`src/rtl/seq_mult_sa.sv`:
```
// seq_mult_sa: sequential shift-add multiplier with valid/ready handshakes.
//
// It computes one partial product per clock, LSB of the multiplier first.
// Each transaction can be signed (two's complement) or unsigned.
// The full 2*WIDTH-bit product is ready WIDTH cycles after the operands are
// accepted, independent of the data.
//
// Ports:
//   clk          rising-edge clock
//   rst_n        asynchronous active-low reset
//   in_valid     operands/mode valid
//   in_ready     block can accept operands (high only in IDLE)
//   a, b         multiplicand / multiplier, WIDTH bits
//   signed_mode  1 = two's-complement operands, 0 = unsigned (sampled at accept)
//   out_valid    product valid
//   out_ready    consumer accepts product
//   p            2*WIDTH-bit product, held until the next result loads
//   busy         high while a transaction is in CALC or DONE
module seq_mult_sa #(
    parameter int WIDTH = 8
) (
    input  logic                 clk,
    input  logic                 rst_n,
    input  logic                 in_valid,
    output logic                 in_ready,
    input  logic [WIDTH-1:0]     a,
    input  logic [WIDTH-1:0]     b,
    input  logic                 signed_mode,
    output logic                 out_valid,
    input  logic                 out_ready,
    output logic [2*WIDTH-1:0]   p,
    output logic                 busy
);

    localparam int PW = 2 * WIDTH;
    localparam int CW = $clog2(WIDTH) + 1;
    localparam logic [CW-1:0] LAST_BIT = CW'(WIDTH - 1);
    localparam logic [CW-1:0] CNT_ONE  = CW'(1);

    typedef enum logic [1:0] {
        IDLE,
        CALC,
        DONE
    } state_t;

    state_t            state;
    logic [WIDTH-1:0]  mag_a;
    logic [WIDTH-1:0]  mag_b;
    logic              neg;
    logic [PW-1:0]     acc;
    logic [CW-1:0]     cnt;

    logic [WIDTH-1:0]  abs_a;
    logic [WIDTH-1:0]  abs_b;
    logic [PW-1:0]     addend;
    logic [PW-1:0]     sum;

    // Operand magnitudes and the running sum for the current multiplier bit.
    // The most-negative operand negates to 2^(WIDTH-1). That value still
    // fits in an unsigned WIDTH-bit magnitude, so the plain negation is safe.
    // The partial product is widened before shifting so that no high bits
    // are lost.
    always_comb begin
        abs_a = a;
        abs_b = b;
        if (signed_mode && a[WIDTH-1]) begin
            abs_a = -a;
        end
        if (signed_mode && b[WIDTH-1]) begin
            abs_b = -b;
        end
        addend = '0;
        if (mag_b[0]) begin
            addend = {{WIDTH{1'b0}}, mag_a} << cnt;
        end
        sum = acc + addend;
    end

    // Control FSM and datapath registers.
    // The edge that handles the last multiplier bit writes the sign-corrected
    // final sum straight into p, which removes the need for an extra fix-up
    // cycle. p is only written on that edge, so it keeps the last result
    // after the output handshake completes.
    always_ff @(posedge clk or negedge rst_n) begin
        if (!rst_n) begin
            state     <= IDLE;
            mag_a     <= '0;
            mag_b     <= '0;
            neg       <= 1'b0;
            acc       <= '0;
            cnt       <= '0;
            p         <= '0;
            out_valid <= 1'b0;
        end else begin
            case (state)
                IDLE: begin
                    if (in_valid) begin
                        mag_a <= abs_a;
                        mag_b <= abs_b;
                        neg   <= signed_mode & (a[WIDTH-1] ^ b[WIDTH-1]);
                        acc   <= '0;
                        cnt   <= '0;
                        state <= CALC;
                    end
                end
                CALC: begin
                    acc   <= sum;
                    mag_b <= mag_b >> 1;
                    cnt   <= cnt + CNT_ONE;
                    if (cnt == LAST_BIT) begin
                        p         <= neg ? -sum : sum;
                        out_valid <= 1'b1;
                        state     <= DONE;
                    end
                end
                DONE: begin
                    if (out_ready) begin
                        out_valid <= 1'b0;
                        state     <= IDLE;
                    end
                end
                default: begin
                    state <= IDLE;
                end
            endcase
        end
    end

    assign in_ready = (state == IDLE);
    assign busy     = (state != IDLE);

endmodule

```
`config.mk`:
```
export PLATFORM = asap7
export DESIGN_NAME = seq_mult_sa
export DESIGN_NICKNAME = d
export VERILOG_FILES = /design/src/rtl/seq_mult_sa.sv
export SDC_FILE = /design/constraint.sdc
export NUM_CORES = 1
export LEC_CHECK = 0
export ABC_AREA = 1
export BUFFER_PORTS_ARGS = -buffer_cell BUFx2_ASAP7_75t_R
export CORE_ASPECT_RATIO = 1.75
export CORE_MARGIN = 1
export CORE_UTILIZATION = 59
export CORNER = WC
export CTS_BUF_LIST = BUFx4_ASAP7_75t_R
export DETAILED_ROUTE_END_ITERATION = 10
export PLACE_DENSITY_LB_ADDON = 0.1
export SLEW_MARGIN = 5
export SYNTH_ARGS = -nofsm -noshare
export SYNTH_HDL_FRONTEND = slang
export SYNTH_SLANG_ARGS = --single-unit
```
`constraint.sdc`:
```
# times in ps, capacitances in fF
create_clock -name clk -period 918 [get_ports clk]
set_input_delay 183.6 -clock clk [delete_from_list [all_inputs] [get_ports clk]]
set_output_delay 183.6 -clock clk [all_outputs]
set_load 1 [all_outputs]
```
==> reports/qor.csv, run 1 <==
metric,value,unit
Final min period,837.3,ps
max incr delay on CP,98,ps
Yosys top cell by area,DFFASRHQNx1,
average wire per standard cell,1.846,um
Synth top area share,28.31,%
synthesized area,74.99,um2
Power Dens Cells,5492,nW/um2
largest net degree at the start of global routing,33,
drt total wl,1.473,mm
hold crit path type,reg -> reg,
clock sink count,56,
outcome,finished clean,
syn avg cell area,0.1227,um2
crit path buf inv count,3,
vias in the first global route,5009,
CTS tree,done,
routed vias,5060,
Tcrit/Tclk final,91.21,%
Final Hold Fails,0,
M2 Wirelength,408,um
n_diodes,0,
H-tree depth,2,
max layer used,M5,
DP HPWL,1.243,mm
Residual DRC,0,
Slew Limit Headroom,25.18,%
Fill cells,724,
Worst path top cell family by delay,simple AND/OR/NAND/NOR gates,
post-synthesis instance total,611,
Post-CTS Repair Setup Buffers,0,
WL M3,905,um
cell with the most instances after synthesis,INVx1,
post-synthesis sequential area ratio,28.31,%
Total GRT Usage,10.52,%
Clock Tree Buf Depth,2,
Antenna Violating Nets Remaining,0,
first-pass GRT wire length,2.366,mm
root buffer cell,BUFx4,
total core area,123.6,um2
Row Count,54,
CP Class,reg -> reg,
Leak,802.7,nW
critical path arrival,906,ps
worst path required time,987,ps
GRT overflow,0,
Yosys reg bits,56,
global placement routability congestion,0.6044,
die width,10.52,um
fraction of layout cells with a size suffix above 1,22.90,%
setup_tns,0,ps
VDD IR max,1.448,mV
RSZ-0062 raised after global routing,false,
top post-synthesis cells by area,"DFFASRHQNx1 28%, XOR2x2 8.1%, NOR2x1 8.0%",
DRT iter0 DRCs,109,
CP Max Fanout,18,
drt via density,6.341,
worst-skew pair later-pin latency,93,ps
Ports,40,
Post-synth top cells,"94 x INVx1, 69 x NOR2x1, 60 x NAND2x1",
yosys warns,1,
"Net count, final",710,
Worst Skew,8.486,ps
1st-pass router iterations,3,
area grow syn2layout,9.994,%
Finish-stage setup viols,0,
worst-path cell chain,BUFx2 -> NOR2x1 -> INVx1 -> AOI21x1 -> INVx2 -> AOI21x1 -> NAND2x1 -> AND2x2 -> AOI21x1 -> XOR2x2 -> NOR2x2 -> NAND2x2 -> NOR2x2 -> NAND2x2 -> OAI21x1 -> NAND2x2 -> XOR2x1 -> AO21x2,
die height,16.91,um
startpoint types,register,
CTS resizes,0,
Crit. End Element,register,
cts-stage hold buffer count,0,
Worst-Margin Slew,239.4,ps
IO buf count,39,
Crit-path slowest cell,BUFx2,
area of the die,178.0,um2
"Distinct cells, synth",34,
Async SR Flop Fraction,100.0,%
CTS Buf Count,5,
Fmax achieved,1194,MHz
Final Power,453.0,uW
M4 wire len,89,um
fin. max-slew vios,0,
"Top FF cell, synth",DFFASRHQNx1,
Max-cap violations,0,
register clock-pin slew on the reported worst setup and hold paths,53,ps
Initial Util,60.66,%
## cells by family (layout without fill, tap and decap cells)
logic type               count (synthesis)  after routing  synth area share [%]
other                                    1             56               0.05833
buffers and inverters                  135            159                 10.13
AO/OA/AOI/OAI                          176            176                 25.82
XOR/XNOR                                51             51                 10.99
adder cells (fa/ha/maj)                  3              3                0.5250
AND/OR/NAND/NOR                        189            189                 24.17
flip-flops                              56             56                 28.31
## placed cells by master (no fill, tap or decap)
master | Yosys | layout
AND2x2 | 15 | 15
AND3x1 | 9 | 9
AO21x1 | 47 | 47
AO21x2 | 1 | 1
AO22x1 | 3 | 3
AO31x2 | 1 | 1
AO32x1 | 15 | 15
AOI211x1 | 1 | 1
AOI21x1 | 45 | 45
BUFx2 | 27 | 47
BUFx3 | 1 | 1
BUFx4 | 0 | 5
CKINVDCx5p33 | 0 | 1
CKINVDCx6p67 | 0 | 1
DFFASRHQNx1 | 56 | 56
INVx1 | 94 | 94
INVx2 | 8 | 8
INVx6 | 0 | 1
INVx8 | 1 | 1
MAJx2 | 3 | 3
NAND2x1 | 60 | 60
NAND2x2 | 10 | 10
NAND3x1 | 6 | 6
NOR2x1 | 69 | 69
NOR2x2 | 7 | 7
NOR3x1 | 2 | 2
OA21x2 | 8 | 8
OAI21x1 | 51 | 51
OAI22x1 | 4 | 4
OR2x2 | 1 | 1
OR3x1 | 9 | 9
OR4x1 | 1 | 1
TIEHIx1 | 1 | 56
XNOR2x2 | 9 | 9
XOR2x1 | 4 | 4
XOR2x2 | 38 | 38
## flip-flops by register name, summed over array words and instances, names as in the netlist
register and count:
p 16, neg 1, cnt 4, acc 16
mag_a 8, mag_b 8, out_valid 1, state 2
## through the flow
step | util, % | hold WS, ps | cell area, um2 | setup slack, ps | cells
after floorplan | - | 78.51 | 77.39 | 220.1 | 666
after global placement | 65.68 | 81.59 | 81.18 | 105.4 | 790
after detailed placement | 65.68 | 82.33 | 81.18 | 91.94 | 790
after CTS | 66.73 | 81.39 | 82.48 | 88.12 | 798
after global routing | 66.73 | 83.24 | 82.48 | 62.20 | 798
final | 66.73 | 81.17 | 82.48 | 80.70 | 798
## worst paths after layout
| check | start | endpoint | slack [ps] | cells past startpoint |
|---|---|---|---|---|
| min in group asynchronous | rst_n | acc[7] | 90 | 1 |
| worst min-delay path | mag_b[6] | mag_b[6] | 81 | 1 |
| worst max-delay path | cnt[0] | p[13] | 81 | 18 |
| max in group asynchronous | rst_n | mag_b[2] | 646 | 2 |
| worst min register to register | mag_b[6] | mag_b[6] | 81 | 1 |
| worst max register to register | cnt[0] | p[13] | 81 | 18 |
## per-layer routing
metal / vias to the layer above / track usage [%]
M5: 0 / 4.114
M6: 0 / 0
M3: 201 / 26.69
M4: 41 / 2.098
M2: 2781 / 17.20
M1: 2037 / -
M7: - / 0
## area by class of cell
type / instances / area (um2) / share of cell area [%]
flip-flops and latches: 56 / 21.23 / 25.74
multi-input cells: 419 / 46.12 / 55.91
clock inverters: 3 / 0.7873 / 0.9546
inverters: 103 / 4.724 / 5.727
repair buffers: 48 / 3.514 / 4.260
tie cells: 56 / 2.449 / 2.970
well taps: 108 / 3.149 / 3.818
clock buffers: 5 / 0.5103 / 0.6187
## power by group
group | internal [mW] | switching (mW) | total (mW)
clock | 0.0101 | 0.0216 | 0.0317
combinational | 0.130 | 0.184 | 0.315
sequential | 0.0844 | 0.0222 | 0.107
total | 0.225 | 0.227 | 0.453
Note: power is estimated with default switching activity, not from simulation.
==> inputs of run 2 (changes only) <==
Settings changed: CORE_ASPECT_RATIO 1.75 to not set.
==> run 2 against run 1 <==
Cell area down 1.2%. Combinational power about the same. Non-clock buffer count stayed put. Worst setup slack improved by 50 ps. Largest power group unchanged.
==> reports/qor.csv, run 2 (synthesis results as in run 1) <==
metric,value,unit
critical path depth,17,
combinational power share,69.4,%
worst-skew pair later-pin latency,93,ps
VDD IR max,3.282,mV
Power Dens Cells,5534,nW/um2
1st-pass router iterations,3,
M4 wire len,101,um
DRT iter0 DRCs,85,
Max-cap violations,0,
Fmax achieved,1270,MHz
total core area,124.3,um2
Tcrit/Tclk final,85.77,%
Worst path top cell family by delay,compound AO/OA/AOI/OAI gates,
Leak,803.5,nW
crit-path most repeated cell,OAI21x1,
internal reg-to-reg setup slack,131,ps
CP Max Fanout,18,
Critical R2R Capture,p[13],
die height,13.27,um
Final min period,787.4,ps
CTS tree,done,
M2 Wirelength,503,um
RSZ-0062 raised after global routing,false,
Row Count,41,
Crit-path slowest cell,DFFASRHQNx1,
CP Class,reg -> reg,
cts-stage hold buffer count,0,
Worst Skew,9.647,ps
Switch Pwr,225.5,uW
sequential power share,23.7,%
critical path arrival,852,ps
beginning of the critical path,cnt[0],
clock share of power,6.9,%
setup_tns,0,ps
CTS resizes,0,
most frequent cells in the layout,"94 x INVx1, 69 x NOR2x1, 60 x NAND2x1, 56 x DFFASRHQNx1, 56 x TIEHIx1",
outcome,finished clean,
Post-CTS Repair Setup Buffers,0,
n_diodes,0,
"Net count, final",710,
root buffer cell,BUFx4,
"most common cell after layout, fill and taps aside",INVx1,
drt via density,6.628,
Initial Util,60.31,%
crit path buf inv count,3,
Worst-Margin Slew,241.7,ps
global placement routability congestion,0.5643,
clock sink count,56,
fin. max-slew vios,0,
area grow syn2layout,8.672,%
vias in the first global route,4797,
Reg-to-Reg Start,cnt[0],
Ports,40,
largest net degree at the start of global routing,35,
sw frac,50.01,%
Crit. End Element,register,
Worst setup endpoint,p[13],
GRT overflow,0,
biggest regs,"acc (16), p (16)",
hold crit path type,reg -> reg,
CTS Buf Count,5,
routed vias,5117,
Clock Tree Buf Depth,2,
Finish-stage setup viols,0,
drt total wl,1.392,mm
worst r2r path cells,17,
H-tree depth,2,
startpoint types,register,
WL M3,771,um
Residual DRC,0,
first-pass GRT wire length,2.333,mm
max incr delay on CP,90,ps
Total GRT Usage,10.05,%
worst-path cell chain,BUFx3 -> NOR2x1 -> INVx1 -> AOI21x1 -> OAI21x1 -> AOI21x1 -> NAND2x1 -> NAND2x1 -> OAI21x1 -> OAI21x1 -> OAI21x1 -> XNOR2x2 -> INVx2 -> OAI21x1 -> NAND2x2 -> XOR2x1 -> AO21x2,
average wire per standard cell,1.803,um
Int Power,224.6,uW
worst path required time,983,ps
fraction of layout cells with a size suffix above 1,22.90,%
IO buf count,39,
DP HPWL,1.123,mm
Antenna Violating Nets Remaining,0,
Final Power,451.0,uW
die width,13.27,um
Final Hold Fails,0,
register clock-pin slew on the reported worst setup and hold paths,56,ps
Fill cells,737,
Slew Limit Headroom,24.46,%
area of the die,176.2,um2
## run 2: cell types whose count changed in the layout (fill, tap and decap cells not counted), sizes merged
cell,previous run,this run
CKINVDC,2,1
INV,104,105
## run 2: power groups by stage
stage	Combinational, mW	Clock, mW	Sequential, mW
2_1_floorplan	0.291	0	0.104
3_3_place_gp	0.309	0	0.108
3_5_place_dp	0.313	0	0.108
4_1_cts	0.314	0.0317	0.107
5_1_grt	0.329	0.0334	0.108
6_report	0.313	0.0313	0.107
## run 2: layout make-up
cell class / count / area, um2 / area share [%]
Multi-Input combinational cell: 419 / 46.12 / 56.59
Sequential cell: 56 / 21.23 / 26.05
Inverter: 103 / 4.724 / 5.797
Timing Repair Buffer: 48 / 3.528 / 4.330
Tie cell: 56 / 2.449 / 3.006
Tap cell: 82 / 2.391 / 2.934
Clock inverter: 3 / 0.5395 / 0.6620
Clock buffer: 5 / 0.5103 / 0.6262
## run 2: metrics by stage
stage / worst slack (ps) / util, % / std cells / area (um2) / hold slack (ps)
2_1_floorplan: 220.1 / - / 666 / 77.39 / 78.51
3_3_place_gp: 146.0 / 64.69 / 764 / 80.44 / 81.90
3_5_place_dp: 140.5 / 64.69 / 764 / 80.44 / 82.02
4_1_cts: 133.4 / 65.54 / 772 / 81.49 / 80.95
5_1_grt: 101.5 / 65.54 / 772 / 81.49 / 82.30
6_report: 130.6 / 65.54 / 772 / 81.49 / 80.16
## run 2: how the worst min path moves through the flow
stage | depth (start not counted) | slack (ps) | from | endpoint
finish | 1 | 80 | mag_b[6] | mag_b[6]
global route | 1 | 82 | mag_b[2] | mag_b[2]
CTS | 1 | 81 | mag_b[6] | mag_b[6]
detailed placement | 1 | 82 | mag_b[6] | mag_b[6]
global placement | 1 | 82 | mag_b[4] | mag_b[4]
floorplan | 1 | 79 | mag_b[2] | mag_b[2]
## run 2: metal layers
metal	vias to the layer above	GRT usage, %	part of all wire, %
M5	0	1.484	1.1
M4	25	1.924	7.3
M6	0	0	0
M1	2034	-	-
M7	-	0	0
M3	221	22.94	55
M2	2837	22.07	36
==> inputs of run 3 (changes only) <==
Settings changed: ABC_AREA 1 to not set.
==> run 3 against run 2 <==
Wire length decreased by 5.8%. Worst setup slack got worse by 36 ps. Clock power decreased by 8.0%. Critical endpoint is now p[15]. Cell area decreased by 4.5%. Final cell count decreased by 12%. Non-clock buffer count decreased by 2. Via count decreased by 2.3%. Die area decreased by 4.4%. Synthesized area decreased by 5.1%. Largest power group unchanged. Sequential share of layout area increased by 1.2 points. Largest cell class unchanged. Total power increased by 16%.
==> reports/qor.csv, run 3 <==
metric,value,unit
outcome,finished clean,
largest net degree at the start of global routing,32,
RSZ-0062 raised after global routing,false,
vias in the first global route,4683,
cts-stage hold buffer count,0,
register area,21.23,um2
WL M3,731,um
Crit-path slowest cell,DFFASRHQNx1,
root buffer cell,BUFx4,
first-pass GRT wire length,2.158,mm
Initial Util,60.38,%
die width,12.98,um
Worst path top cell family by delay,compound AO/OA/AOI/OAI gates,
yosys warns,1,
Post-CTS Repair Setup Buffers,0,
register clock-pin slew on the reported worst setup and hold paths,51,ps
area of the die,168.5,um2
Final Util,66.03,%
Slew Limit Headroom,28.40,%
startpoint types,register,
pre-CTS setup slack,101.9,ps
M4 wire len,95,um
CP Max Fanout,13,
Yosys reg bits,56,
IO buf count,39,
Final Hold Fails,0,
Final min period,823.8,ps
DP Area,76.79,um2
Post-synth top cells,"56 x DFFASRHQNx1, 50 x INVx1, 39 x AO21x1",
Leak,753.5,nW
total core area,117.8,um2
Worst-Margin Slew,229.1,ps
"Net count, final",622,
H-tree depth,2,
worst-path cell chain,INVx1 -> OA211x2 -> OA21x2 -> AO221x1 -> XNOR2x2 -> AND4x1 -> AO221x1 -> AND5x1 -> AO211x2 -> AO21x1 -> AO21x1 -> AO31x2,
routed vias,4998,
GRT overflow,0,
Total GRT Usage,9.711,%
Tcrit/Tclk final,89.74,%
crit path buf inv count,1,
Antenna Violating Nets Remaining,0,
area grow syn2layout,9.346,%
average wire per standard cell,1.922,um
max incr delay on CP,130,ps
Ports,40,
cell area after layout,77.78,um2
Fill cells,621,
syn avg cell area,0.1365,um2
drt via density,7.328,
"Distinct cells, synth",44,
CTS Buf Count,5,
DP HPWL,1.057,mm
Synth top area share,29.84,%
fraction of layout cells with a size suffix above 1,40.86,%
Crit. End Element,register,
Yosys top cell by area,DFFASRHQNx1,
setup_tns,0,ps
min setup slack post-route,94.23,ps
post-synthesis sequential area ratio,29.84,%
Async SR Flop Fraction,100.0,%
1st-pass router iterations,4,
CP Class,reg -> reg,
top post-synthesis cells by area,"DFFASRHQNx1 30%, XNOR2x2 7.0%, AO21x1 4.8%",
clock sink count,56,
Residual DRC,0,
Max-cap violations,0,
M2 Wirelength,460,um
biggest regs,"acc (16), p (16)",
die height,12.98,um
Power Dens Cells,6733,nW/um2
max layer used,M5,
synthesized area,71.14,um2
Row Count,40,
drt total wl,1.311,mm
n_diodes,0,
hold crit path type,reg -> reg,
most frequent cells in the layout,"56 x DFFASRHQNx1, 56 x TIEHIx1, 50 x INVx1, 45 x BUFx2, 39 x AO21x1",
DRT iter0 DRCs,145,
Multi-input gate area,45.11,um2
"Top FF cell, synth",DFFASRHQNx1,
worst path required time,981,ps
post-synthesis instance total,521,
fin. max-slew vios,0,
Clock Tree Buf Depth,2,
cell with the most instances after synthesis,DFFASRHQNx1,
global placement routability congestion,0.5666,
Worst Skew,8.505,ps
VDD IR max,3.529,mV
Finish-stage setup viols,0,
worst-skew pair later-pin latency,89,ps
critical path arrival,887,ps
CTS resizes,0,
CTS tree,done,
Fmax achieved,1214,MHz
==> run 3: report_power, final <==
| group | total (mW) | internal [mW] | switching [mW] |
|---|---|---|---|
| registers | 0.116 | 0.0912 | 0.0247 |
| logic | 0.379 | 0.194 | 0.185 |
| clock network | 0.0288 | 0.0102 | 0.0186 |
==> run 3: worst paths after layout <==
kind,cells after the start,to,slack [ps],startpoint
hold reg to reg,1,mag_b[3],81,mag_b[3]
hold / removal,1,mag_b[3],81,mag_b[3]
max in group asynchronous,2,acc[14],607,rst_n
min in group asynchronous,1,mag_b[2],117,rst_n
setup reg to reg,12,p[15],94,cnt[0]
setup / recovery,12,p[15],94,cnt[0]
==> run 3: final cells by class <==
type | count | share of cell area [%]
multi-input cells | 384 | 57.99
flip-flops and latches | 56 | 27.29
repair buffers | 46 | 4.330
tie cells | 56 | 3.149
well taps | 80 | 2.999
inverters | 52 | 2.962
clock buffers | 6 | 0.7873
clock inverters | 2 | 0.4873
==> run 3: cell families after synthesis <==
kind of cell	share of synthesized area [%]
AOI/OAI and AO/OA	28.76
buffers and inverters	6.682
adders and majority gates	1.107
and+or+nand+nor	21.23
DFF	29.84
other	0.06149
xor gates and xnor gates	12.32
==> run 3: stage by stage <==
| stage | power (mW) | hold WS (ps) | std cells |
|---|---|---|---|
| after floorplan | 0.4581 | 78.53 | 576 |
| after global placement | 0.4894 | 80.71 | 674 |
| after detailed placement | 0.4953 | 82.03 | 674 |
| after CTS | 0.5237 | 81.69 | 682 |
| after global routing | 0.5437 | 84.21 | 682 |
| final | 0.5237 | 81.11 | 682 |
==> run 3: routing by layer <==
layer / vias to the layer above / GRT usage (%)
M7: - / 0
M6: 0 / 0
M5: 0 / 1.681
M4: 36 / 2.154
M3: 251 / 22.31
M2: 2778 / 20.70
M1: 1933 / -
